The PDK used here is ASAP7 with modified .lib files: the timing, capacitance and power values were changed, while the .lef, .gds and wire RC files are unchanged. All results below are for the modified .lib, and differ from what the original PDK gives.

[config.mk]
export PLATFORM = asap7
export DESIGN_NAME = mc8051_mux_pipe
export DESIGN_NICKNAME = d
export VERILOG_FILES = /design/src/rtl/mc8051_mux_pipe_pkg.sv /design/src/rtl/mc8051_bitaddr_dec.sv /design/src/rtl/mc8051_mux_pipe.sv
export SDC_FILE = /design/constraint.sdc
export NUM_CORES = 1
export LEC_CHECK = 0
export BC_NLDM_LIB_FILES = /design/modified/asap7sc7p5t_AO_RVT_FF_nldm_211120.lib /design/modified/asap7sc7p5t_INVBUF_RVT_FF_nldm_220122.lib /design/modified/asap7sc7p5t_OA_RVT_FF_nldm_211120.lib /design/modified/asap7sc7p5t_SIMPLE_RVT_FF_nldm_211120.lib /design/modified/asap7sc7p5t_SEQ_RVT_FF_nldm_220123.lib
export BUFFER_PORTS_ARGS = -buffer_cell BUFx4_ASAP7_75t_R
export CAP_MARGIN = 30
export CORE_ASPECT_RATIO = 0.75
export CORE_MARGIN = 1
export CORE_UTILIZATION = 30
export CORNER = BC
export CTS_CLUSTER_SIZE = 8
export DETAILED_ROUTE_END_ITERATION = 8
export PLACE_DENSITY = 0.53
export SLEW_MARGIN = 40
export SYNTH_ARGS = -nofsm -noshare
export SYNTH_HDL_FRONTEND = slang
export SYNTH_SLANG_ARGS = --single-unit
[constraint.sdc]
# times in ps, capacitances in fF
create_clock -name i_clk -period 310 [get_ports i_clk]
set_input_delay 31 -clock i_clk [delete_from_list [all_inputs] [get_ports i_clk]]
set_output_delay 31 -clock i_clk [all_outputs]
set_load 10 [all_outputs]
[src/rtl/mc8051_mux_pipe_pkg.sv]
// mc8051_mux_pipe_pkg: select encodings, S2 FSM states and register-bank address helpers
// for the registered operand/address mux.
`default_nettype none
package mc8051_mux_pipe_pkg;

  localparam logic [2:0] ALU_I0_ACC   = 3'd0;
  localparam logic [2:0] ALU_I0_BX    = 3'd1;
  localparam logic [2:0] ALU_I0_INSTR = 3'd2;
  localparam logic [2:0] ALU_I0_S2B   = 3'd3;
  localparam logic [2:0] ALU_I0_S3B   = 3'd4;
  localparam logic [2:0] ALU_I0_SX0   = 3'd5;
  localparam logic [2:0] ALU_I0_PSW   = 3'd6;

  localparam logic [2:0] ALU_I1_P1    = 3'd0;
  localparam logic [2:0] ALU_I1_M1    = 3'd1;
  localparam logic [2:0] ALU_I1_ZERO  = 3'd2;
  localparam logic [2:0] ALU_I1_BX    = 3'd3;
  localparam logic [2:0] ALU_I1_SX1   = 3'd4;
  localparam logic [2:0] ALU_I1_S2B   = 3'd5;
  localparam logic [2:0] ALU_I1_S3B   = 3'd6;

  localparam logic [3:0] S2_ADDR_RS0    = 4'd0;
  localparam logic [3:0] S2_ADDR_RI     = 4'd1;
  localparam logic [3:0] S2_ADDR_DIRECT = 4'd2;
  localparam logic [3:0] S2_ADDR_BITM   = 4'd3;
  localparam logic [3:0] S2_ADDR_SP     = 4'd4;
  localparam logic [3:0] S2_ADDR_DPTR   = 4'd5;
  localparam logic [3:0] S2_ADDR_PC     = 4'd6;
  localparam logic [3:0] S2_ADDR_DPTRPA = 4'd7;
  localparam logic [3:0] S2_ADDR_PCPA   = 4'd8;

  localparam logic [2:0] S3_ADDR_RS0    = 3'd0;
  localparam logic [2:0] S3_ADDR_RI     = 3'd1;
  localparam logic [2:0] S3_ADDR_DIRECT = 3'd2;
  localparam logic [2:0] S3_ADDR_BITM   = 3'd3;
  localparam logic [2:0] S3_ADDR_SP     = 3'd4;
  localparam logic [2:0] S3_ADDR_DPTR   = 3'd5;

  localparam logic [3:0] S5_ADDR_RS0    = 4'd0;
  localparam logic [3:0] S5_ADDR_RI     = 4'd1;
  localparam logic [3:0] S5_ADDR_DIRECT = 4'd2;
  localparam logic [3:0] S5_ADDR_S3B    = 4'd3;
  localparam logic [3:0] S5_ADDR_BITM0  = 4'd4;
  localparam logic [3:0] S5_ADDR_SP     = 4'd5;
  localparam logic [3:0] S5_ADDR_DPTR   = 4'd6;

  localparam logic [3:0] S5_WR_ACC = 4'd0;
  localparam logic [3:0] S5_WR_BX  = 4'd1;
  localparam logic [3:0] S5_WR_S3B = 4'd2;
  localparam logic [3:0] S5_WR_SX0 = 4'd3;
  localparam logic [3:0] S5_WR_SX1 = 4'd4;
  localparam logic [3:0] S5_WR_PCL = 4'd5;
  localparam logic [3:0] S5_WR_PCH = 4'd6;
  localparam logic [3:0] S5_WR_PSW = 4'd7;
  localparam logic [3:0] S5_WR_S2B = 4'd8;

  typedef enum logic [0:0] {
    S2_IDLE   = 1'b0,
    S2_ADD_HI = 1'b1
  } s2_state_t;

  function automatic logic [7:0] rn_addr(input logic [1:0] bank, input logic [2:0] rn);
    return {3'b000, bank, rn};
  endfunction

  function automatic logic [7:0] ri_addr(input logic [1:0] bank, input logic ri);
    return {3'b000, bank, 2'b00, ri};
  endfunction

endpackage
`default_nettype wire

[src/rtl/mc8051_bitaddr_dec.sv]
// mc8051_bitaddr_dec: bit address to byte address plus bit index.
// Below 0x80 the bit lives in the 0x20-0x2F RAM area; above it in a bit-addressable SFR.
`default_nettype none
module mc8051_bitaddr_dec #(
  parameter int ADDR_W = 16
) (
  input  logic [7:0]        bit_addr,
  output logic [ADDR_W-1:0] byte_addr,
  output logic [2:0]        bit_idx
);

  logic [7:0] byte8;

  always_comb begin
    if (bit_addr[7]) byte8 = {bit_addr[7:3], 3'b000};
    else             byte8 = {4'h2, bit_addr[6:3]};
  end

  assign byte_addr = ADDR_W'(byte8);
  assign bit_idx   = bit_addr[2:0];

endmodule
`default_nettype wire

[src/rtl/mc8051_mux_pipe.sv]
// mc8051_mux_pipe: registered operand/address/write-data mux with valid pulses,
// split indexed adder on S2, undefined-select detection and global stall.
`default_nettype none
module mc8051_mux_pipe
  import mc8051_mux_pipe_pkg::*;
#(
  parameter int DATA_W    = 8,
  parameter int ADDR_W    = 16,
  parameter int ADD_SPLIT = 1
) (
  input  logic              i_clk,
  input  logic              i_rst_n,
  input  logic              i_stall,
  input  logic              i_alu_en,
  input  logic              i_s2_en,
  input  logic              i_s3_en,
  input  logic              i_s5_en,
  input  logic [2:0]        i_alu_in0_sel,
  input  logic [2:0]        i_alu_in1_sel,
  input  logic [3:0]        i_s2_mem_addr_sel,
  input  logic [2:0]        i_s3_mem_addr_sel,
  input  logic [3:0]        i_s5_mem_addr_sel,
  input  logic [3:0]        i_mem_wdata_sel,
  input  logic [DATA_W-1:0] i_acc,
  input  logic [DATA_W-1:0] i_bx,
  input  logic [DATA_W-1:0] i_psw,
  input  logic [DATA_W-1:0] i_sp,
  input  logic [DATA_W-1:0] i_sx_0,
  input  logic [DATA_W-1:0] i_sx_1,
  input  logic [DATA_W-1:0] i_s1_instr_buffer,
  input  logic [DATA_W-1:0] i_s2_data_buffer,
  input  logic [DATA_W-1:0] i_s3_data_buffer,
  input  logic [ADDR_W-1:0] i_pc,
  input  logic [ADDR_W-1:0] i_dptr,
  output logic [DATA_W-1:0] o_alu_in0,
  output logic [DATA_W-1:0] o_alu_in1,
  output logic [DATA_W-1:0] o_mem_wdata,
  output logic [ADDR_W-1:0] o_s2_mem_addr,
  output logic [ADDR_W-1:0] o_s3_mem_addr,
  output logic [ADDR_W-1:0] o_s5_mem_addr,
  output logic [2:0]        o_bit_idx,
  output logic              o_alu_vld,
  output logic              o_s2_vld,
  output logic              o_s3_vld,
  output logic              o_s5_vld,
  output logic              o_busy,
  output logic              o_sel_err
);

  localparam int HI_W  = ADDR_W - DATA_W;
  localparam bit SPLIT = (ADD_SPLIT != 0);

  logic [ADDR_W-1:0] rn_a, ri_a;
  logic [ADDR_W-1:0] bit_byte [3];
  logic [2:0]        bit_pos  [3];

  assign rn_a = ADDR_W'(rn_addr(i_psw[4:3], i_s1_instr_buffer[2:0]));
  assign ri_a = ADDR_W'(ri_addr(i_psw[4:3], i_s1_instr_buffer[0]));

  // One decoder per BITM-capable port: 0 = S2, 1 = S3, 2 = S5.
  for (genvar g = 0; g < 3; g++) begin : g_bitdec
    mc8051_bitaddr_dec #(.ADDR_W(ADDR_W)) u_dec (
      .bit_addr  (i_s2_data_buffer[7:0]),
      .byte_addr (bit_byte[g]),
      .bit_idx   (bit_pos[g])
    );
  end

  logic [DATA_W-1:0] alu0_d, alu1_d, wdata_d;
  logic [ADDR_W-1:0] s2_d, s2_base, s3_d, s5_d;
  logic              alu_bad, s2_bad, s3_bad, s5_bad, s2_indexed;
  logic [DATA_W:0]   lo_sum;

  always_comb begin
    alu0_d = '0; alu1_d = '0; alu_bad = 1'b0;
    case (i_alu_in0_sel)
      ALU_I0_ACC:   alu0_d = i_acc;
      ALU_I0_BX:    alu0_d = i_bx;
      ALU_I0_INSTR: alu0_d = i_s1_instr_buffer;
      ALU_I0_S2B:   alu0_d = i_s2_data_buffer;
      ALU_I0_S3B:   alu0_d = i_s3_data_buffer;
      ALU_I0_SX0:   alu0_d = i_sx_0;
      ALU_I0_PSW:   alu0_d = i_psw;
      default:      alu_bad = 1'b1;
    endcase
    case (i_alu_in1_sel)
      ALU_I1_P1:   alu1_d = DATA_W'(1);
      ALU_I1_M1:   alu1_d = '1;
      ALU_I1_ZERO: alu1_d = '0;
      ALU_I1_BX:   alu1_d = i_bx;
      ALU_I1_SX1:  alu1_d = i_sx_1;
      ALU_I1_S2B:  alu1_d = i_s2_data_buffer;
      ALU_I1_S3B:  alu1_d = i_s3_data_buffer;
      default:     alu_bad = 1'b1;
    endcase
  end

  always_comb begin
    s2_d = '0; s2_base = '0; s2_bad = 1'b0; s2_indexed = 1'b0;
    case (i_s2_mem_addr_sel)
      S2_ADDR_RS0:    s2_d = rn_a;
      S2_ADDR_RI:     s2_d = ri_a;
      S2_ADDR_DIRECT: s2_d = ADDR_W'(i_s1_instr_buffer);
      S2_ADDR_BITM:   s2_d = bit_byte[0];
      S2_ADDR_SP:     s2_d = ADDR_W'(i_sp);
      S2_ADDR_DPTR:   s2_d = i_dptr;
      S2_ADDR_PC:     s2_d = i_pc;
      S2_ADDR_DPTRPA: begin s2_base = i_dptr; s2_indexed = 1'b1; end
      S2_ADDR_PCPA:   begin s2_base = i_pc;   s2_indexed = 1'b1; end
      default:        s2_bad = 1'b1;
    endcase
    if (s2_indexed) s2_d = s2_base + ADDR_W'(i_acc);
    lo_sum = {1'b0, s2_base[DATA_W-1:0]} + {1'b0, i_acc};
  end

  always_comb begin
    s3_d = '0; s3_bad = 1'b0;
    case (i_s3_mem_addr_sel)
      S3_ADDR_RS0:    s3_d = rn_a;
      S3_ADDR_RI:     s3_d = ri_a;
      S3_ADDR_DIRECT: s3_d = ADDR_W'(i_s2_data_buffer);
      S3_ADDR_BITM:   s3_d = bit_byte[1];
      S3_ADDR_SP:     s3_d = ADDR_W'(i_sp);
      S3_ADDR_DPTR:   s3_d = i_dptr;
      default:        s3_bad = 1'b1;
    endcase
  end

  always_comb begin
    s5_d = '0; wdata_d = '0; s5_bad = 1'b0;
    case (i_s5_mem_addr_sel)
      S5_ADDR_RS0:    s5_d = rn_a;
      S5_ADDR_RI:     s5_d = ri_a;
      S5_ADDR_DIRECT: s5_d = ADDR_W'(i_s2_data_buffer);
      S5_ADDR_S3B:    s5_d = ADDR_W'(i_s3_data_buffer);
      S5_ADDR_BITM0:  s5_d = bit_byte[2];
      S5_ADDR_SP:     s5_d = ADDR_W'(i_sp);
      S5_ADDR_DPTR:   s5_d = i_dptr;
      default:        s5_bad = 1'b1;
    endcase
    case (i_mem_wdata_sel)
      S5_WR_ACC: wdata_d = i_acc;
      S5_WR_BX:  wdata_d = i_bx;
      S5_WR_S3B: wdata_d = i_s3_data_buffer;
      S5_WR_SX0: wdata_d = i_sx_0;
      S5_WR_SX1: wdata_d = i_sx_1;
      S5_WR_PCL: wdata_d = i_pc[DATA_W-1:0];
      S5_WR_PCH: wdata_d = i_pc[2*DATA_W-1:DATA_W];
      S5_WR_PSW: wdata_d = i_psw;
      S5_WR_S2B: wdata_d = i_s2_data_buffer;
      default:   s5_bad = 1'b1;
    endcase
  end

  s2_state_t s2_state, s2_nxt;
  logic      s2_idle, take_alu, take_s2, take_s3, take_s5, s2_split, err_d;

  assign s2_idle  = (s2_state == S2_IDLE);
  assign take_alu = i_alu_en & ~alu_bad;
  assign take_s2  = i_s2_en & s2_idle & ~s2_bad;
  assign take_s3  = i_s3_en & ~s3_bad;
  assign take_s5  = i_s5_en & ~s5_bad;
  assign s2_split = take_s2 & s2_indexed & SPLIT;
  // S2 requests arriving while busy are dropped, so they cannot flag an error either.
  assign err_d    = (i_alu_en & alu_bad) | (i_s2_en & s2_idle & s2_bad) |
                    (i_s3_en & s3_bad) | (i_s5_en & s5_bad);

  always_comb begin
    s2_nxt = s2_state;
    case (s2_state)
      S2_IDLE:   if (s2_split) s2_nxt = S2_ADD_HI;
      S2_ADD_HI: s2_nxt = S2_IDLE;
    endcase
  end

  logic [DATA_W-1:0] alu_in0, alu_in1, mem_wdata, add_lo;
  logic [ADDR_W-1:0] s2_addr, s3_addr, s5_addr;
  logic [HI_W-1:0]   add_hi;
  logic [2:0]        bit_idx;
  logic              alu_vld, s2_vld, s3_vld, s5_vld, sel_err, add_c;

  always_ff @(posedge i_clk) begin
    if (!i_rst_n) begin
      s2_state <= S2_IDLE;
      alu_in0 <= '0; alu_in1 <= '0; mem_wdata <= '0;
      s2_addr <= '0; s3_addr <= '0; s5_addr <= '0;
      add_lo  <= '0; add_hi  <= '0; add_c   <= 1'b0; bit_idx <= '0;
      alu_vld <= 1'b0; s2_vld <= 1'b0; s3_vld <= 1'b0; s5_vld <= 1'b0;
      sel_err <= 1'b0;
    end else if (!i_stall) begin
      s2_state <= s2_nxt;
      alu_vld  <= take_alu;
      s3_vld   <= take_s3;
      s5_vld   <= take_s5;
      s2_vld   <= 1'b0;
      sel_err  <= err_d;
      if (take_alu) begin
        alu_in0 <= alu0_d;
        alu_in1 <= alu1_d;
      end
      if (s2_state == S2_ADD_HI) begin
        s2_addr <= {add_hi + HI_W'(add_c), add_lo};
        s2_vld  <= 1'b1;
      end else if (s2_split) begin
        add_lo <= lo_sum[DATA_W-1:0];
        add_c  <= lo_sum[DATA_W];
        add_hi <= s2_base[ADDR_W-1:DATA_W];
      end else if (take_s2) begin
        s2_addr <= s2_d;
        s2_vld  <= 1'b1;
      end
      if (take_s3) s3_addr <= s3_d;
      if (take_s5) begin
        s5_addr   <= s5_d;
        mem_wdata <= wdata_d;
      end
      if (take_s5 && i_s5_mem_addr_sel == S5_ADDR_BITM0)     bit_idx <= bit_pos[2];
      else if (take_s3 && i_s3_mem_addr_sel == S3_ADDR_BITM) bit_idx <= bit_pos[1];
      else if (take_s2 && i_s2_mem_addr_sel == S2_ADDR_BITM) bit_idx <= bit_pos[0];
    end
  end

  assign o_alu_in0     = alu_in0;
  assign o_alu_in1     = alu_in1;
  assign o_mem_wdata   = mem_wdata;
  assign o_s2_mem_addr = s2_addr;
  assign o_s3_mem_addr = s3_addr;
  assign o_s5_mem_addr = s5_addr;
  assign o_bit_idx     = bit_idx;
  assign o_alu_vld     = alu_vld & ~i_stall;
  assign o_s2_vld      = s2_vld & ~i_stall;
  assign o_s3_vld      = s3_vld & ~i_stall;
  assign o_s5_vld      = s5_vld & ~i_stall;
  assign o_sel_err     = sel_err & ~i_stall;
  assign o_busy        = (s2_state == S2_ADD_HI);

endmodule
`default_nettype wire

[asap7_excerpts/config.mk]
# Excerpt of asap7/config.mk
# The design's config.mk overrides what is set with ?=.
export DONT_USE_CELLS          = *x1p*_ASAP7* *xp*_ASAP7*
export DONT_USE_CELLS          += SDF* ICG*
export IO_PLACER_H             ?= M4
export IO_PLACER_V             ?= M5
export MIN_ROUTING_LAYER       ?= M2
export MIN_CLK_ROUTING_LAYER   ?= M4
export MAX_ROUTING_LAYER       ?= M7
[asap7_excerpts/tech.lef]
# Excerpt of asap7/lef/asap7_tech_1x_201209.lef
LAYER M1
  TYPE ROUTING ;
  DIRECTION VERTICAL ;
  PITCH 0.036 ;
  WIDTH 0.018 ;
END M1
LAYER M2
  TYPE ROUTING ;
  DIRECTION HORIZONTAL ;
  WIDTH 0.018 ;
  PITCH 0.045 0.036 ;
END M2
LAYER M3
  TYPE ROUTING ;
  DIRECTION VERTICAL ;
  PITCH 0.036 ;
  WIDTH 0.018 ;
END M3
LAYER M4
  TYPE ROUTING ;
  DIRECTION HORIZONTAL ;
  PITCH 0.048 ;
  WIDTH 0.024 ;
END M4
LAYER M5
  TYPE ROUTING ;
  DIRECTION VERTICAL ;
  PITCH 0.048 ;
  WIDTH 0.024 ;
END M5
LAYER M6
  TYPE ROUTING ;
  DIRECTION HORIZONTAL ;
  PITCH 0.064 ;
  WIDTH 0.032 ;
END M6
LAYER M7
  TYPE ROUTING ;
  DIRECTION VERTICAL ;
  PITCH 0.064 ;
  WIDTH 0.032 ;
  TYPE ROUTING ;
  DIRECTION VERTICAL ;
END M7
# Excerpt of asap7/lef/asap7sc7p5t_28_R_1x_220121a.lef
SITE asap7sc7p5t
  CLASS CORE ;
  SIZE 0.054 BY 0.270 ;
END asap7sc7p5t
[asap7_excerpts/setRC.tcl]
# Excerpt of asap7/setRC.tcl
# kohm/um and fF/um, for estimates until the routed wires are extracted.
set_layer_rc -layer M2 -resistance 4.62311E-02 -capacitance 1.84542E-01
set_layer_rc -layer M3 -resistance 3.63251E-02 -capacitance 1.53955E-01
set_layer_rc -layer M4 -resistance 2.03083E-02 -capacitance 1.89434E-01
set_layer_rc -layer M5 -resistance 1.93005E-02 -capacitance 1.71593E-01
set_layer_rc -layer M6 -resistance 1.18619E-02 -capacitance 1.76146E-01
set_layer_rc -layer M7 -resistance 1.25311E-02 -capacitance 1.47030E-01
set_wire_rc -signal -resistance 3.23151E-02 -capacitance 1.73323E-01
set_wire_rc -clock -resistance 5.13971E-02 -capacitance 1.44549E-01
[asap7_excerpts/modified/cells.lib]
/* modified .lib (not the original values) */
/* Excerpt of the modified library that the flow read. Cells: for some kinds of gate, the type with
   the most total area after synthesis (run 1). Some cells of the worst setup path after synthesis
   (run 1) are included. Delay tables are given for some arcs of that path, cut to the rows and
   columns near its slews and loads. Where several tables fit an arc's edges, the slowest sets its
   delay; tables that set no delay on this path are left out. The other tables are samples, cut to
   their first index points. Units and nominal conditions, the same in each file, are given once.
   Everything else is left out. */
/* /design/modified/asap7sc7p5t_AO_RVT_FF_nldm_211120.lib (modified) */
library (asap7sc7p5t_AO_RVT_FF_nldm_211120) {
  delay_model : table_lookup;
  capacitive_load_unit (1,ff);
  leakage_power_unit : "1pW";
  time_unit : "1ps";
  voltage_unit : "1V";
  input_threshold_pct_fall : 50;
  input_threshold_pct_rise : 50;
  nom_voltage : 0.77;
  output_threshold_pct_fall : 50;
  output_threshold_pct_rise : 50;
  slew_lower_threshold_pct_fall : 10;
  slew_lower_threshold_pct_rise : 10;
  slew_upper_threshold_pct_fall : 90;
  slew_upper_threshold_pct_rise : 90;
  lu_table_template (delay_template_7x7_x1) {
    variable_1 : input_net_transition;
    variable_2 : total_output_net_capacitance;
  }
  power_lut_template (power_template_7x7_x1) {
    variable_1 : input_transition_time;
    variable_2 : total_output_net_capacitance;
  }
  cell (AO21x1_ASAP7_75t_R) {
    area : 0.08748;
    leakage_power () {
      value : 59.0509;
    }
    pin (Y) {
      direction : output;
      function : "(A1 * A2) + (B)";
      internal_power () {
        related_pin : "B";
        when : "(!A1 * !A2)";
        rise_power (power_template_7x7_x1) {
          index_1 ("5, 10, 20");
          index_2 ("0.72, 1.44, 2.88");
          values ( \
            "0.0809659, 0.084775, 0.0880782", \
            "0.0770783, 0.0802126, 0.0836316", \
            "0.074802, 0.0776432, 0.0812539" \
          );
        }
      }
    }
    pin (A1) {
      direction : input;
      capacitance : 0.837011;
    }
    pin (A2) {
      direction : input;
      capacitance : 0.856134;
    }
    pin (B) {
      direction : input;
      capacitance : 0.856525;
    }
  }
  cell (AO221x1_ASAP7_75t_R) {
    area : 0.1458;
    pin (Y) {
      direction : output;
      function : "(A1 * A2) + (B1 * B2) + (C)";
      timing () {
        related_pin : "A1";
        timing_sense : positive_unate;
        timing_type : combinational;
        when : "(A2 * B1 * !B2 * !C)";
        cell_fall (delay_template_7x7_x1) {
          index_1 ("10, 20, 40");
          index_2 ("1.44, 2.88, 5.76");
          values ( \
            "16.0584, 18.9095, 23.8499", \
            "17.178, 20.0203, 24.9609", \
            "18.9818, 21.8882, 26.9052" \
          );
        }
      }
    }
    pin (A1) {
      direction : input;
      capacitance : 0.707937;
    }
    pin (A2) {
      direction : input;
      capacitance : 0.661786;
    }
    pin (B1) {
      direction : input;
      capacitance : 0.770087;
    }
    pin (B2) {
      direction : input;
      capacitance : 0.725741;
    }
    pin (C) {
      direction : input;
      capacitance : 0.721456;
    }
  }
}
/* /design/modified/asap7sc7p5t_INVBUF_RVT_FF_nldm_220122.lib (modified) */
library (asap7sc7p5t_INVBUF_RVT_FF_nldm_211120) {
  lu_table_template (delay_template_7x7_x1) {
    variable_1 : input_net_transition;
    variable_2 : total_output_net_capacitance;
  }
  cell (BUFx2_ASAP7_75t_R) {
    area : 0.0729;
    leakage_power () {
      value : 73.9318;
    }
    pin (Y) {
      direction : output;
      function : "A";
      timing () {
        related_pin : "A";
        timing_sense : positive_unate;
        timing_type : combinational;
        cell_rise (delay_template_7x7_x1) {
          index_1 ("5, 10");
          index_2 ("1.44, 2.88");
          values ( \
            "8.21312, 9.69331", \
            "9.2, 10.6764" \
          );
        }
      }
    }
    pin (A) {
      direction : input;
      capacitance : 0.750155;
    }
  }
  cell (INVx1_ASAP7_75t_R) {
    area : 0.04374;
    leakage_power () {
      value : 27.3976;
    }
    pin (Y) {
      direction : output;
      function : "!A";
      timing () {
        related_pin : "A";
        timing_sense : negative_unate;
        timing_type : combinational;
        cell_rise (delay_template_7x7_x1) {
          index_1 ("20, 40, 80");
          index_2 ("0.72, 1.44, 2.88, 5.76");
          values ( \
            "8.0783, 10.7458, 14.9491, 22.0204", \
            "10.7718, 14.3092, 19.9399, 28.466", \
            "14.4781, 19.3349, 26.8407, 38.3191" \
          );
        }
      }
    }
    pin (A) {
      direction : input;
      capacitance : 0.765762;
    }
  }
}
/* /design/modified/asap7sc7p5t_OA_RVT_FF_nldm_211120.lib (modified) */
library (asap7sc7p5t_OA_RVT_FF_nldm_211120) {
  lu_table_template (delay_template_7x7_x1) {
    variable_1 : input_net_transition;
    variable_2 : total_output_net_capacitance;
  }
  power_lut_template (power_template_7x7_x1) {
    variable_1 : input_transition_time;
    variable_2 : total_output_net_capacitance;
  }
  cell (OA211x2_ASAP7_75t_R) {
    area : 0.11664;
    leakage_power () {
      value : 84.5999;
    }
    pin (Y) {
      direction : output;
      function : "(A1 * B * C) + (A2 * B * C)";
      internal_power () {
        related_pin : "C";
        when : "(!A1 * A2 * B)";
        rise_power (power_template_7x7_x1) {
          index_1 ("5, 10");
          index_2 ("1.44, 2.88");
          values ( \
            "0.145123, 0.148916", \
            "0.143777, 0.147442" \
          );
        }
      }
    }
    pin (A1) {
      direction : input;
      capacitance : 0.725162;
    }
    pin (A2) {
      direction : input;
      capacitance : 0.764361;
    }
    pin (B) {
      direction : input;
      capacitance : 0.585603;
    }
    pin (C) {
      direction : input;
      capacitance : 0.59933;
    }
  }
  cell (OA31x2_ASAP7_75t_R) {
    area : 0.2187;
    pin (Y) {
      direction : output;
      function : "(A1 * B1) + (A2 * B1) + (A3 * B1)";
      timing () {
        related_pin : "A1";
        timing_sense : positive_unate;
        timing_type : combinational;
        cell_rise (delay_template_7x7_x1) {
          index_1 ("5, 10, 20, 40");
          index_2 ("1.44, 2.88");
          values ( \
            "20.6301, 23.3651", \
            "21.928, 24.6728", \
            "24.8281, 27.5596", \
            "30.242, 32.9088" \
          );
        }
      }
    }
    pin (A1) {
      direction : input;
      capacitance : 1.30899;
    }
    pin (A2) {
      direction : input;
      capacitance : 1.31476;
    }
    pin (A3) {
      direction : input;
      capacitance : 1.55264;
    }
    pin (B1) {
      direction : input;
      capacitance : 0.74526;
    }
  }
}
/* /design/modified/asap7sc7p5t_SIMPLE_RVT_FF_nldm_211120.lib (modified) */
library (asap7sc7p5t_SIMPLE_RVT_FF_nldm_250407) {
  lu_table_template (delay_template_7x7) {
    variable_1 : input_net_transition;
    variable_2 : total_output_net_capacitance;
  }
  cell (AND2x2_ASAP7_75t_R) {
    area : 0.08748;
    cell_leakage_power : 82.2506;
    leakage_power () {
      value : 82.2506;
    }
    pin (Y) {
      direction : output;
      function : "(A * B)";
    }
    pin (A) {
      direction : input;
      capacitance : 0.706909;
    }
    pin (B) {
      direction : input;
      capacitance : 0.721264;
    }
  }
  cell (AND2x4_ASAP7_75t_R) {
    area : 0.1458;
    pin (Y) {
      direction : output;
      function : "(A * B)";
      timing () {
        related_pin : "A";
        timing_sense : positive_unate;
        timing_type : combinational;
        cell_rise (delay_template_7x7) {
          index_1 ("5, 10");
          index_2 ("2.88, 5.76, 11.52");
          values ( \
            "13.5927, 15.9913, 20.1314", \
            "14.5284, 16.9275, 21.0695" \
          );
        }
      }
    }
    pin (A) {
      direction : input;
      capacitance : 1.41036;
    }
    pin (B) {
      direction : input;
      capacitance : 1.35912;
    }
  }
  cell (FAx1_ASAP7_75t_R) {
    area : 0.20412;
    pin (CON) {
      direction : output;
      function : "(!A * !B) + (!A * !CI) + (!B * !CI)";
      timing () {
        related_pin : "B";
        timing_sense : negative_unate;
        timing_type : combinational;
        when : "(A * !CI)";
        cell_fall (delay_template_7x7) {
          index_1 ("10, 20");
          index_2 ("1.44, 2.88, 5.76");
          values ( \
            "11.8047, 16.0038, 24.2457", \
            "13.8801, 18.1168, 26.3947" \
          );
        }
      }
    }
    pin (SN) {
      direction : output;
      function : "(A * B * !CI) + (A * !B * CI) + (!A * B * CI) + (!A * !B * !CI)";
    }
    pin (A) {
      direction : input;
      capacitance : 2.69713;
    }
    pin (B) {
      direction : input;
      capacitance : 2.95941;
    }
    pin (CI) {
      direction : input;
      capacitance : 2.1797;
    }
  }
  cell (MAJx2_ASAP7_75t_R) {
    area : 0.13122;
    cell_leakage_power : 105.906;
    leakage_power () {
      value : 105.906;
    }
    pin (Y) {
      direction : output;
      function : "(A * B) + (A * C) + (B * C)";
    }
    pin (A) {
      direction : input;
      capacitance : 0.871317;
    }
    pin (B) {
      direction : input;
      capacitance : 1.65092;
    }
    pin (C) {
      direction : input;
      capacitance : 1.42172;
    }
  }
  cell (NAND2x1_ASAP7_75t_R) {
    area : 0.08748;
    cell_leakage_power : 73.0228;
    leakage_power () {
      value : 73.0228;
    }
    pin (Y) {
      direction : output;
      function : "(!A) + (!B)";
      timing () {
        related_pin : "A";
        timing_sense : negative_unate;
        timing_type : combinational;
        cell_rise (delay_template_7x7) {
          index_1 ("5, 10");
          index_2 ("0.72, 1.44");
          values ( \
            "6.2815, 7.90333", \
            "7.60912, 9.24064" \
          );
        }
      }
    }
    pin (A) {
      direction : input;
      capacitance : 1.33794;
    }
    pin (B) {
      direction : input;
      capacitance : 1.33988;
    }
  }
  cell (NOR2x1_ASAP7_75t_R) {
    area : 0.08748;
    cell_leakage_power : 50.9189;
    leakage_power () {
      value : 50.9189;
    }
    pin (Y) {
      direction : output;
      function : "(!A * !B)";
      timing () {
        related_pin : "A";
        timing_sense : negative_unate;
        timing_type : combinational;
        cell_rise (delay_template_7x7) {
          index_1 ("5, 10");
          index_2 ("0.72, 1.44, 2.88");
          values ( \
            "4.66781, 5.96741, 8.50925", \
            "5.50625, 6.84733, 9.40188" \
          );
        }
      }
    }
    pin (A) {
      direction : input;
      capacitance : 1.31822;
    }
    pin (B) {
      direction : input;
      capacitance : 1.33607;
    }
  }
  cell (OR2x2_ASAP7_75t_R) {
    area : 0.08748;
    pin (Y) {
      direction : output;
      function : "(A) + (B)";
      timing () {
        related_pin : "B";
        timing_sense : positive_unate;
        timing_type : combinational;
        cell_rise (delay_template_7x7) {
          index_1 ("20, 40");
          index_2 ("2.88, 5.76, 11.52");
          values ( \
            "14.92, 17.9893, 23.7526", \
            "17.8261, 20.9448, 26.7615" \
          );
        }
      }
    }
    pin (A) {
      direction : input;
      capacitance : 0.809508;
    }
    pin (B) {
      direction : input;
      capacitance : 0.806579;
    }
  }
  cell (OR3x1_ASAP7_75t_R) {
    area : 0.08748;
    cell_leakage_power : 49.5086;
    leakage_power () {
      value : 49.5086;
    }
    pin (Y) {
      direction : output;
      function : "(A) + (B) + (C)";
    }
    pin (A) {
      direction : input;
      capacitance : 0.92171;
    }
    pin (B) {
      direction : input;
      capacitance : 0.864594;
    }
    pin (C) {
      direction : input;
      capacitance : 0.911238;
    }
  }
  cell (XNOR2x2_ASAP7_75t_R) {
    area : 0.16038;
    pin (Y) {
      direction : output;
      function : "(A * B) + (!A * !B)";
      timing () {
        related_pin : "A";
        timing_sense : non_unate;
        timing_type : combinational;
        cell_rise (delay_template_7x7) {
          index_1 ("10, 20");
          index_2 ("1.44, 2.88, 5.76");
          values ( \
            "20.7962, 22.9553, 26.8187", \
            "22.7173, 24.8737, 28.747" \
          );
        }
      }
    }
    pin (A) {
      direction : input;
      capacitance : 1.38527;
    }
    pin (B) {
      direction : input;
      capacitance : 1.29836;
    }
  }
  cell (XOR2x2_ASAP7_75t_R) {
    area : 0.16038;
    cell_leakage_power : 89.9004;
    leakage_power () {
      value : 89.9004;
    }
    pin (Y) {
      direction : output;
      function : "(A * !B) + (!A * B)";
    }
    pin (A) {
      direction : input;
      capacitance : 1.27466;
    }
    pin (B) {
      direction : input;
      capacitance : 1.38463;
    }
  }
}
/* /design/modified/asap7sc7p5t_SEQ_RVT_FF_nldm_220123.lib (modified) */
library (asap7sc7p5t_SEQ_RVT_FF_nldm_220123) {
  lu_table_template (delay_template_7x7) {
    variable_1 : input_net_transition;
    variable_2 : total_output_net_capacitance;
  }
  power_lut_template (passive_power_template_7x1) {
    variable_1 : input_transition_time;
  }
  cell (DFFHQNx1_ASAP7_75t_R) {
    area : 0.2916;
    leakage_power () {
      value : 111.517;
    }
    pin (QN) {
      direction : output;
      function : "IQN";
      timing () {
        related_pin : "CLK";
        timing_sense : non_unate;
        timing_type : rising_edge;
        cell_rise (delay_template_7x7) {
          index_1 ("5, 10, 20");
          index_2 ("0.72, 1.44");
          values ( \
            "32.0672, 35.2319", \
            "33.5614, 36.6883", \
            "35.9971, 39.1638" \
          );
        }
      }
    }
    pin (CLK) {
      direction : input;
      capacitance : 0.626412;
      internal_power () {
        when : "(!D * !QN)";
        fall_power (passive_power_template_7x1) {
          index_1 ("5, 10");
          values ( \
            "0.605849, 0.600958" \
          );
        }
      }
    }
    pin (D) {
      direction : input;
      capacitance : 0.74562;
    }
    ff (IQN,IQNN) {
      clocked_on : "CLK";
      next_state : "!D";
    }
  }
}
(results with the modified .lib)
# Use of the excerpt's cells after synthesis (run 1)
# synth_cell_usage
cell	n	area_um2
DFFHQNx1	98	28.577
OA211x2	74	8.631
AO21x1	93	8.136
AND2x2	85	7.436
INVx1	121	5.293
AO221x1	33	4.811
OR3x1	48	4.199
BUFx2	56	4.082
NAND2x1	33	2.887
NOR2x1	28	2.449
OR2x2	14	1.225
XOR2x2	6	0.962
XNOR2x2	5	0.802
AND2x4	3	0.437
OA31x2	2	0.437
MAJx2	3	0.394
FAx1	1	0.204
types not in the excerpt (30)	252	30.487
total	955	111.450

# Worst setup path after synthesis (run 1), arc by arc
# No wires, ideal clock.
# synth_launch
kind	input -> register
input_arrival_ps	31.0
# synth_arcs
cell	arc	edges	input_transition_ps	fanout	load_fF	cell_delay_ps
AND2x4	A->Y	rise->rise	0.0	4	4.01	13.6
AND5x1	E->Y	rise->rise	9.5	3	2.57	33.6
OR2x2	B->Y	rise->rise	21.9	2	3.88	16.3
FAx1	B->CON	rise->fall	11.1	2	2.14	14.1
INVx1	A->Y	fall->rise	21.2	2	2.14	13.0
OA31x2	A1->Y	rise->rise	16.6	1	1.66	24.2
OAI21x1	A1->Y	rise->fall	10.2	4	4.61	14.5
AO221x1	A1->Y	fall->fall	26.1	3	2.81	20.5
AND2x2	A->Y	fall->fall	12.8	2	3.06	19.1
XNOR2x2	A->Y	fall->rise	10.7	1	0.76	19.9
OA211x2	A2->Y	rise->rise	6.8	1	0.75	17.6
# synth_path_end
t_arrival_ps	237.4
required_ps	295.5
setup_slack_ps	58.1

(results with the modified .lib)
==> results of run 1 <==
==> routing by layer <==
| layer | share of wire (%) | vias up | routed length (µm) | global-route usage [%] |
|---|---|---|---|---|
| M1 | - | 3917 | - | - |
| M2 | 40 | 6087 | 1760 | 27.8 |
| M3 | 40 | 1159 | 1760 | 18.9 |
| M4 | 16 | 215 | 719 | 6.62 |
| M5 | 4.4 | 2 | 194 | 3.39 |
| M6 | 0.023 | 0 | 1 | 0 |
| M7 | 0 | - | 0 | 0 |
==> cells by family (layout without fill, tap and decap cells) <==
| kind of cell | Yosys count | count (layout) | synth area share, % |
|---|---|---|---|
| and+or+nand+nor | 313 | 313 | 25.8 |
| xor gates and xnor gates | 12 | 12 | 1.74 |
| AOI/OAI and AO/OA | 347 | 347 | 37.5 |
| DFF | 98 | 98 | 25.6 |
| adders and majority gates | 4 | 4 | 0.536 |
| buffers and inverters | 181 | 364 | 8.75 |
==> cell type report <==
cell class / count / area [µm²]
well taps: 122 / 3.56
flip-flops and latches: 98 / 28.6
clock inverters: 6 / 1.04
multi-input cells: 676 / 73.1
fillers: 1787 / 229
inverters: 122 / 5.35
clock buffers: 9 / 1.57
repair buffers: 227 / 22.9
==> placed cells by master, fill, tap and decap left out, types with 4 or more instances in the layout <==
| master | instances |
|---|---|
| INVx1 | 121 |
| AND3x1 | 55 |
| OR3x1 | 48 |
| AO32x1 | 21 |
| AO221x1 | 33 |
| DFFHQNx1 | 98 |
| AOI21x1 | 5 |
| XOR2x2 | 6 |
| AO21x1 | 93 |
| OA211x2 | 74 |
| OR4x1 | 12 |
| AO22x1 | 40 |
| BUFx8 | 9 |
| BUFx4 | 212 |
| OAI21x1 | 8 |
| OA21x2 | 25 |
| XNOR2x2 | 5 |
| OR2x2 | 14 |
| AO222x2 | 29 |
| AND4x2 | 14 |
| BUFx3 | 15 |
| AOI221x1 | 4 |
| AND4x1 | 11 |
| NOR2x1 | 28 |
| AND2x2 | 85 |
| NAND2x1 | 33 |
==> worst reg2reg max path, stage by stage (launching register included) <==
cell	delay [ps]
DFFHQNx1	50
OR3x1	30
OR3x1	27
OR3x1	25
XOR2x2	26
OA21x2	15
OA21x2	15
OA211x2	19
==> registers in the layout (all words and copies together), names as in the netlist <==
register	cells
o_s2_mem_addr	16
o_s3_mem_addr	16
o_s5_mem_addr	16
add_hi	8
add_lo	8
o_alu_in0	8
o_alu_in1	8
o_mem_wdata	8
o_bit_idx	3
add_c	1
alu_vld	1
o_busy	1
s2_vld	1
s3_vld	1
s5_vld	1
sel_err	1
==> path summary, 6_finish.rpt <==
| path | start | endpoint | slack, ps | cells past startpoint |
|---|---|---|---|---|
| worst max register to register | add_hi[0] | o_s2_mem_addr[14] | 96 | 7 |
| worst min register to register | o_s2_mem_addr[0] | o_s2_mem_addr[0] | 37 | 1 |
| worst max-delay path | i_s2_mem_addr_sel[0] | o_s2_mem_addr[9] | 60 | 12 |
| worst min-delay path | i_dptr[15] | o_s3_mem_addr[15] | 21 | 3 |
==> report_power, final <==
| part | total (mW) | internal, mW | switching, mW |
|---|---|---|---|
| sequential | 0.425 | 0.416 | 0.00883 |
| clock | 0.341 | 0.116 | 0.225 |
| combinational | 0.407 | 0.143 | 0.264 |
| total | 1.17 | 0.675 | 0.498 |
==> through the flow <==
stage | utilization (%) | instances | hold slack [ps] | area [µm²]
final | 37.3 | 1260 | 21.3 | 136
after global routing | 37.3 | 1260 | 20.0 | 136
after CTS | 37.3 | 1260 | 20.1 | 136
after detailed placement | 36.5 | 1245 | 37.5 | 134
after global placement | 36.5 | 1245 | 37.1 | 134
after floorplan | - | 955 | 35.2 | 111
==> impl_results.rst, run 1 <==
.. list-table::
   :header-rows: 1

   * - Metric
     - Value
   * - Status
     - finished, final reports clean
   * - Headroom to the max-slew limit
     - 52.7%
   * - GR Overflow Total
     - 0
   * - Number of DRC markers after the initial detailed-route iteration
     - 413
   * - Wire length of the first global-routing pass
     - 6120 µm
   * - Mean number of vias per cell
     - 9.03
   * - DRC violations left
     - 0
   * - WL per Instance
     - 3.52 µm
   * - Unrepaired setup endpoints after global routing
     - no
   * - Final WL
     - 4440 µm
   * - Actual transition at the worst max-transition pin
     - 151 ps
   * - Clock latency reported for the late side of the worst-skew pair
     - 31 ps
   * - Cell family contributing the most delay on the critical path
     - compound AO/OA/AOI/OAI gates
   * - Area of the mapped netlist
     - 111 µm²
   * - Setup Skew
     - 3.41 ps
   * - First-pass DRT Iterations
     - 4
   * - H-tree levels
     - 3
   * - GRT Overall Usage
     - 11.4%
   * - Via total after detailed routing
     - 11400
   * - Placeable Area
     - 366 µm²
   * - IO Port Bufs
     - 212
   * - Pin count of the biggest net entering global routing
     - 59
   * - Clock edge transition at the registers on the reported setup and hold paths
     - 12 ps
   * - Critical path arrival
     - 278 ps
   * - Mean instance size in the synthesized netlist
     - 0.117 µm²
   * - Flip-flop and latch count after synthesis
     - 98
   * - Leak Pwr
     - 74.2 nW
   * - Kind of end point of the critical path
     - flip-flop
   * - Antenna Violating Nets Remaining
     - 0
   * - Fin worst setup slack
     - 60.3 ps
   * - Syn. warnings
     - 1
   * - Weighted congestion reported at the end of routability-driven placement
     - 0.632
   * - Post-synth cell types
     - 47
   * - Sequential share of the synthesized area
     - 25.6%
   * - Most frequent cells after synthesis
     - INVx1, DFFHQNx1, AO21x1
   * - Maximum fanout along the worst path
     - 13
   * - Clock period minus worst slack
     - 250 ps
   * - Slowest cell delay on critical path
     - 29 ps
   * - Count of maximum capacitance violations
     - 0
   * - Setup slack after placement
     - 25.1 ps
   * - Clock Tree Root
     - BUFx8
   * - CTS-repair resized insts
     - 0
   * - Critical Path, Cell by Cell
     - BUFx4 -> AND2x4 -> AND5x1 -> OR2x2 -> FAx1 -> INVx1 -> OA31x2 -> OAI21x1 -> AOI221x1 -> OA211x2 -> OR5x1 -> OA211x2
   * - Clock net sink count
     - 98
   * - Power density over the cells
     - 8620 mW/mm²
   * - Finish-stage setup viols
     - 0
   * - Kind of critical path
     - input pin to flip-flop
   * - Horizontal die dimension
     - 24.3 µm
   * - Final worst-path cycle share
     - 80.5%
   * - Most instantiated library cell after synthesis
     - INVx1
   * - Async set-reset flop share out of synthesis
     - 0%
   * - Critical path's most frequent cell
     - OA211x2
   * - Die Ht
     - 18.7 µm
   * - Number of global-route vias before repair
     - 9440
   * - Setup tns final
     - 0 ps
   * - Worst IR drop on VDD
     - 2.80 mV
   * - Req. time, crit path
     - 339 ps
   * - Startpoint types
     - input pin
   * - Floorplan die area
     - 453 µm²
   * - Share of post-route cells with drive strength above 1
     - 45.2%
   * - Buffers from clock root to sink, at most
     - 2
   * - Endpoints failing hold
     - 0
   * - Proportion of netlist area held by the largest area contributor
     - 25.6%
   * - Top area cells in the synthesized netlist
     - DFFHQNx1, OA211x2, AO21x1
   * - Largest area contributor in the synthesized netlist
     - DFFHQNx1
   * - CTS tree
     - done
   * - Diode insertion count for antenna repair
     - 0
   * - Boundary Pins
     - 213
   * - Most instantiated flip-flop cell in the synthesis netlist
     - DFFHQNx1
   * - Total count of max-transition violations in the final report
     - 0
   * - Fmax achieved
     - 4010 MHz
   * - CP max stage cell
     - OA211x2
   * - Post-synthesis cell count
     - 955
   * - DP Wirelength
     - 3520 µm
   * - Total CTS buffers
     - 9
   * - Placement row count
     - 61
   * - Total of hold buffers inserted after clock tree synthesis
     - 0
   * - Worst path bufs/invs
     - 2
   * - Relative area change from synthesis to final layout
     - 22.2%
   * - Final net count
     - 1267
   * - Post-Synthesis Net Count
     - 1088
   * - Kind of path behind the tightest hold check
     - input pin to flip-flop
   * - Total design power
     - 1.17 mW
   * - Initial core utilization
     - 30.5%
   * - # Post-CTS Setup Buffers
     - 0
Power figures use the tool's default switching activity.
==> inputs of run 2 (changes only) <==
ABC_AREA = 1   (was not set)
clock period = 235 ps   (was 310 ps; I/O delays follow)
(results with the modified .lib)
==> run 2 against run 1 <==
  * Register-to-register slack got worse by 47 ps
  * Synthesized cell count increased by 9.9%
  * Clock-buffer cell count increased by 2
  * Cell count increased by 9.8%
  * Combinational power increased by 52%
  * Worst setup slack got worse by 12 ps
  * Final area increased by 6.9%
  * Core utilization increased by 0.13 points
  * Die area increased by 5.7%
  * Clock power increased by 43%
  * Critical path type unchanged
==> impl_results.rst, run 2 <==
.. list-table::
   :header-rows: 1

   * - Metric
     - Value
   * - FF-to-FF End
     - add_hi[1]
   * - Internal power
     - 0.937 mW
   * - Area of the mapped netlist
     - 118 µm²
   * - Placeable Area
     - 389 µm²
   * - Floorplan die area
     - 479 µm²
   * - Most instantiated flip-flop cell in the synthesis netlist
     - DFFHQNx1
   * - Mean number of vias per cell
     - 8.19
   * - Req. time, crit path
     - 256 ps
   * - Boundary Pins
     - 213
   * - Global-route M3 utilization
     - 18.7%
   * - Worst IR drop on VDD
     - 3.54 mV
   * - Final net count
     - 1386
   * - Switch share
     - 44.3%
   * - Syn. warnings
     - 1
   * - Worst setup endpoint
     - o_s2_mem_addr[13]
   * - Critical register-to-register path startpoint
     - o_busy
   * - Unrepaired setup endpoints after global routing
     - no
   * - Total count of max-transition violations in the final report
     - 0
   * - Fmax achieved
     - 5350 MHz
   * - Post-synthesis cell count
     - 1050
   * - Most common cell after layout, fill and taps aside
     - BUFx4
   * - Number of fill cells
     - 2003
   * - DP Wirelength
     - 3570 µm
   * - Diode insertion count for antenna repair
     - 0
   * - First-pass DRT Iterations
     - 4
   * - Share of total power in the clock network
     - 29.0%
   * - Comb power frac
     - 36.9%
   * - CP max stage cell
     - AND2x2
   * - Die Ht
     - 19.2 µm
   * - Post-Synthesis Net Count
     - 1183
   * - Largest area contributor in the synthesized netlist
     - DFFHQNx1
   * - GRT Overall Usage
     - 10.9%
   * - Hold path cells
     - 3
   * - # Post-CTS Setup Buffers
     - 0
   * - GRT M4 Usage
     - 5.02%
   * - Slowest cell delay on critical path
     - 19 ps
   * - Leak Pwr
     - 79.1 nW
   * - Setup Skew
     - 2.24 ps
   * - Startpoint types
     - input pin
   * - Number of global-route vias before repair
     - 9841
   * - Wire length of the first global-routing pass
     - 6200 µm
   * - Finish-stage setup viols
     - 0
   * - Horizontal die dimension
     - 24.9 µm
   * - Clock edge transition at the registers on the reported setup and hold paths
     - 12 ps
   * - Leading cell types in the layout, fill and taps excluded
     - BUFx4, INVx1, AO21x1, DFFHQNx1, NAND2x1
   * - Clock net sink count
     - 98
   * - GR Overflow Total
     - 0
   * - Maximum fanout along the worst path
     - 8
   * - Worst reg2reg setup slack
     - 48 ps
   * - Clock Tree Root
     - BUFx8
   * - Initial core utilization
     - 30.4%
   * - Number of DRC markers after the initial detailed-route iteration
     - 286
   * - Top area cells in the synthesized netlist
     - DFFHQNx1, AO21x1, NAND2x1
   * - Headroom to the max-slew limit
     - 46.4%
   * - Setup tns final
     - 0 ps
   * - NetSw
     - 0.745 mW
   * - Proportion of power drawn by flip-flops and latches
     - 34.1%
   * - IO Port Bufs
     - 212
   * - Depth of the worst register-to-register path
     - 6
   * - Placed cells
     - 1368
   * - CTS-repair resized insts
     - 0
   * - Final WL
     - 4390 µm
   * - Clock latency reported for the late side of the worst-skew pair
     - 30 ps
   * - Share of post-route cells with drive strength above 1
     - 33.7%
   * - Final std cells w/o fill
     - 1384
   * - M2 capacity usage during global routing
     - 26.9%
   * - H-tree levels
     - 3
   * - Total of hold buffers inserted after clock tree synthesis
     - 0
   * - Flip-flop and latch count after synthesis
     - 98
   * - Busiest layer in global routing
     - M2
   * - Critical path's most frequent cell
     - AO21x1
   * - Kind of end point of the critical path
     - flip-flop
   * - Buffers from clock root to sink, at most
     - 2
   * - Timing startpoint of the critical path
     - i_s2_mem_addr_sel[2]
   * - Clock period minus worst slack
     - 187 ps
   * - Endpoints failing hold
     - 0
   * - Antenna Violating Nets Remaining
     - 0
   * - Sequential share of the synthesized area
     - 24.1%
   * - Pin count of the biggest net entering global routing
     - 66
   * - Placement row count
     - 63
   * - Status
     - finished, final reports clean
   * - Weighted congestion reported at the end of routability-driven placement
     - 0.620
   * - Async set-reset flop share out of synthesis
     - 0%
   * - Mean instance size in the synthesized netlist
     - 0.113 µm²
   * - Via total after detailed routing
     - 11300
   * - Proportion of netlist area held by the largest area contributor
     - 24.1%
   * - Most instantiated library cell after synthesis
     - INVx1
   * - Relative area change from synthesis to final layout
     - 22.9%
   * - Kind of critical path
     - input pin to flip-flop
   * - CTS tree
     - done
   * - Final worst-path cycle share
     - 79.6%
   * - Critical Path, Cell by Cell
     - BUFx4 -> INVx4 -> NAND2x2 -> NOR2x2 -> BUFx3 -> AO21x1 -> INVx2 -> NOR3x1 -> AND2x2 -> AO21x1 -> OR2x2 -> AO21x1 -> AOI21x1
   * - Critical path arrival
     - 208 ps
   * - Power density over the cells
     - 11600 mW/mm²
   * - Total CTS buffers
     - 9
   * - Most frequent cells after synthesis
     - INVx1, AO21x1, DFFHQNx1
   * - Post-synth cell types
     - 39
   * - Count of maximum capacitance violations
     - 0
   * - WL per Instance
     - 3.17 µm
   * - Actual transition at the worst max-transition pin
     - 172 ps
   * - DRC violations left
     - 0
   * - Kind of path behind the tightest hold check
     - input pin to flip-flop
-- run 2: changes by cell type after synthesis, moves of 36 or more --
cell	previous run	this run
NAND2x1	33	94
OA21x2	25	61
AOI21x1	5	57
AO22x1	40	3
NOR2x1	28	89
OA211x2	74	33
INVx1	121	162
AND2x2	85	34
OR3x1	48	1
-- run 2: layer usage --
metal	part of all wire (%)	routed length (µm)	vias up
M7	0	0	-
M6	0	0	0
M5	4.1	178	0
M4	14	599	182
M3	41	1810	989
M2	41	1800	6073
M1	-	-	4096
-- run 2: kinds of logic (layout without fill, tap and decap cells) --
kind of cell / Yosys count / count (layout) / synth area share (%)
AOI/OAI and AO/OA: 359 / 359 / 34.9
and+or+nand+nor: 357 / 357 / 29.4
buffers and inverters: 222 / 430 / 9.68
DFF: 98 / 98 / 24.1
xor gates and xnor gates: 12 / 12 / 1.64
adders and majority gates: 2 / 2 / 0.283
-- run 2: worst min path at each step --
| stage | slack, ps | from | end |
|---|---|---|---|
| floorplan | 24 | i_s2_data_buffer[0] | o_bit_idx[0] |
| global placement | 33 | o_bit_idx[1] | o_bit_idx[1] |
| detailed placement | 34 | o_bit_idx[1] | o_bit_idx[1] |
| CTS | 5 | i_sp[3] | o_s5_mem_addr[3] |
| global route | 7 | i_s2_data_buffer[0] | o_bit_idx[0] |
| finish | 7 | i_s2_data_buffer[0] | o_bit_idx[0] |
-- run 2: layout make-up --
class                      count  area [µm²]  area share (%)
multi-input combinational    730        78.4            53.9
inverter                     173        7.77            5.34
sequential                    98        28.6            19.6
timing repair buffer         241        24.2            16.6
clock buffer                  11        1.98            1.36
clock inverter                 5       0.919           0.631
tap                          126        3.67            2.52
-- run 2: power groups by stage --
stage          Combinational [mW]  Clock, mW  Sequential (mW)
6_report                    0.620      0.488            0.573
5_1_grt                     0.640      0.515            0.574
4_1_cts                     0.619      0.496            0.573
3_5_place_dp                0.617          0            0.588
3_3_place_gp                0.618          0            0.588
2_1_floorplan               0.401          0            0.586
-- run 2: stage by stage --
| step | area [µm²] | util, % | power (mW) | hold slack, ps | setup WS (ps) |
|---|---|---|---|---|---|
| finish | 146 | 37.4 | 1.68 | 7.37 | 48.0 |
| global route | 146 | 37.4 | 1.73 | 6.78 | 43.7 |
| detailed placement | 143 | 36.6 | 1.21 | 33.9 | 13.5 |
| global placement | 143 | 36.6 | 1.21 | 33.5 | 16.3 |
| floorplan | 118 | - | 0.987 | 24.1 | 25.7 |
| CTS | 146 | 37.4 | 1.69 | 5.12 | 50.9 |
-- run 2: worst max-delay path, delay by kind of cell --
kind | cells | cell delay [ps]
AO/OA/AOI/OAI | 4 | 47
buffers and inverters | 4 | 53
AND/OR/NAND/NOR | 5 | 79
==> inputs of run 3 (changes only) <==
ABC_AREA = 0   (was 1)
clock period = 186 ps   (was 235 ps; I/O delays follow)
(results with the modified .lib)
==> run 3 against run 2 <==
  * The flow now finishes with violations (negative setup slack)
  * Core utilization grew 3.5 points
  * Critical path depth is the same
  * Sequential share of layout area shrank 0.48 points
  * Routed wire length grew 5.6%
  * Critical endpoint is now o_s2_mem_addr[10]
  * Largest cell class unchanged
==> impl_results.rst, run 3 (synthesis gave the netlist of run 1 again) <==
.. list-table::
   :header-rows: 1

   * - Metric
     - Value
   * - Mean number of vias per cell
     - 8.51
   * - Number of fill cells
     - 1834
   * - Setup Skew
     - 3.43 ps
   * - Timing startpoint of the critical path
     - i_s2_mem_addr_sel[1]
   * - CTS tree
     - done
   * - Clock net sink count
     - 98
   * - Req. time, crit path
     - 214 ps
   * - Total count of max-transition violations in the final report
     - 0
   * - Number of global-route vias before repair
     - 10200
   * - Maximum fanout along the worst path
     - 4
   * - Leak Pwr
     - 86.5 nW
   * - Placeable Area
     - 366 µm²
   * - Headroom to the max-slew limit
     - 56.7%
   * - IO Port Bufs
     - 212
   * - Via total after detailed routing
     - 11900
   * - Critical register-to-register path startpoint
     - add_hi[0]
   * - Placed cells
     - 1372
   * - First-pass DRT Iterations
     - 4
   * - Count of maximum capacitance violations
     - 0
   * - DP Wirelength
     - 3770 µm
   * - Critical path's most frequent cell
     - OA211x2
   * - Relative area change from synthesis to final layout
     - 33.9%
   * - Boundary Pins
     - 213
   * - Total design power
     - 2.05 mW
   * - Clock latency reported for the late side of the worst-skew pair
     - 31 ps
   * - Placed standard-cell area
     - 146 µm²
   * - Status
     - finished with violations
   * - H-tree levels
     - 3
   * - GR Overflow Total
     - 0
   * - GRT Overall Usage
     - 12.1%
   * - Hold path cells
     - 3
   * - Placement row count
     - 61
   * - Setup tns final
     - -44.5 ps
   * - Pin count of the biggest net entering global routing
     - 56
   * - DRC violations left
     - 0
   * - Worst IR drop on VDD
     - 4.75 mV
   * - Most common cell after layout, fill and taps aside
     - BUFx4
   * - Fin worst setup slack
     - -12.0 ps
   * - Die Ht
     - 18.7 µm
   * - Depth of the worst register-to-register path
     - 7
   * - Kind of path behind the tightest hold check
     - input pin to flip-flop
   * - FF-to-FF End
     - o_s2_mem_addr[14]
   * - Wire length of the first global-routing pass
     - 6500 µm
   * - Buffers from clock root to sink, at most
     - 2
   * - Actual transition at the worst max-transition pin
     - 139 ps
   * - Kind of end point of the critical path
     - flip-flop
   * - Startpoint types
     - input pin
   * - Floorplan die area
     - 453 µm²
   * - Leading cell types in the layout, fill and taps excluded
     - BUFx4, BUFx3, INVx1
   * - Unrepaired setup endpoints after global routing
     - yes
   * - Antenna Violating Nets Remaining
     - 0
   * - Share of post-route cells with drive strength above 1
     - 51.7%
   * - Final worst-path cycle share
     - 106%
   * - WL per Instance
     - 3.32 µm
   * - Clock Tree Root
     - BUFx8
   * - Finish-stage setup viols
     - 5
   * - Critical path arrival
     - 225 ps
   * - Fin area
     - 149 µm²
   * - Slowest cell delay on critical path
     - 27 ps
   * - Worst reg2reg setup slack
     - 4 ps
   * - Horizontal die dimension
     - 24.3 µm
   * - Clock period minus worst slack
     - 198 ps
   * - Worst slack on hold paths
     - 9.19 ps
   * - Kind of critical path
     - input pin to flip-flop
   * - Final net count
     - 1401
   * - Endpoints failing hold
     - 0
   * - Critical Path, Cell by Cell
     - BUFx12f -> AND2x4 -> AND5x2 -> OR2x2 -> FAx1 -> INVx1 -> OA31x2 -> OAI21x1 -> AOI221x1 -> OA211x2 -> BUFx3 -> OA21x2 -> OA211x2
   * - Final WL
     - 4640 µm
   * - Power density over the cells
     - 13700 mW/mm²
   * - Total CTS buffers
     - 9
   * - Worst setup endpoint
     - o_s2_mem_addr[10]
   * - Diode insertion count for antenna repair
     - 0
   * - Initial core utilization
     - 30.5%
   * - Clock edge transition at the registers on the reported setup and hold paths
     - 12 ps
   * - CP max stage cell
     - OA211x2
   * - Number of DRC markers after the initial detailed-route iteration
     - 365
   * - Violations in the final reports
     - negative setup slack
   * - Weighted congestion reported at the end of routability-driven placement
     - 0.667
   * - Fmax achieved
     - 5050 MHz
   * - Final std cells w/o fill
     - 1395
==> run 3: per-stage QoR <==
| step | setup WS [ps] | utilization, % |
|---|---|---|
| global route | -16.4 | 40.8 |
| CTS | -16.2 | 40.8 |
| global placement | -56.4 | 39.8 |
| finish | -12.0 | 40.8 |
| floorplan | -48.2 | - |
| detailed placement | -56.7 | 39.8 |
==> run 3: how the worst min path moves through the flow <==
stage,startpoint,to,slack [ps]
5_1_grt,i_dptr[15],o_s3_mem_addr[15],8
6_report,i_dptr[14],o_s3_mem_addr[14],9
3_3_place_gp,o_s2_mem_addr[0],o_s2_mem_addr[0],37
4_1_cts,i_dptr[15],o_s3_mem_addr[15],8
2_1_floorplan,i_dptr[10],o_s3_mem_addr[10],29
3_5_place_dp,o_s2_mem_addr[0],o_s2_mem_addr[0],37
==> run 3: worst max-delay path, delay by kind of cell <==
kind                       cells  cell delay (ps)
buffers and inverters          3               30
and+or+nand+nor                3               47
adders and majority gates      1               15
AOI/OAI and AO/OA              6              112
==> run 3: timing repair <==
action / CTS / global route
endpoints found under the setup margin: 8 / 14
hold buffers: 0 / 0
setup buffers: 6 / 3
gates resized for setup: 12 / 3
pin swaps: 16 / 20
==> run 3: metal layers <==
layer / wire length, µm / vias to the layer above / global-route usage, %
M1: - / 4187 / -
M2: 1840 / 6255 / 29.5
M3: 1860 / 1188 / 20.4
M4: 733 / 224 / 6.42
M5: 190 / 13 / 3.33
M6: 10 / 0 / 0
M7: 0 / - / 0
==> run 3: area by class of cell <==
class	count	area, µm²	share of cell area [%]
inverters	122	5.41	3.62
repair buffers	361	35.6	23.9
multi-input cells	676	73.7	49.4
flip-flops and latches	98	28.6	19.1
clock inverters	6	0.612	0.410
clock buffers	10	1.75	1.17
well taps	122	3.56	2.38
==> run 3: power breakdown <==
group / switching [mW] / internal (mW)
combinational: 0.464 / 0.282
clock: 0.383 / 0.212
sequential: 0.0141 / 0.694
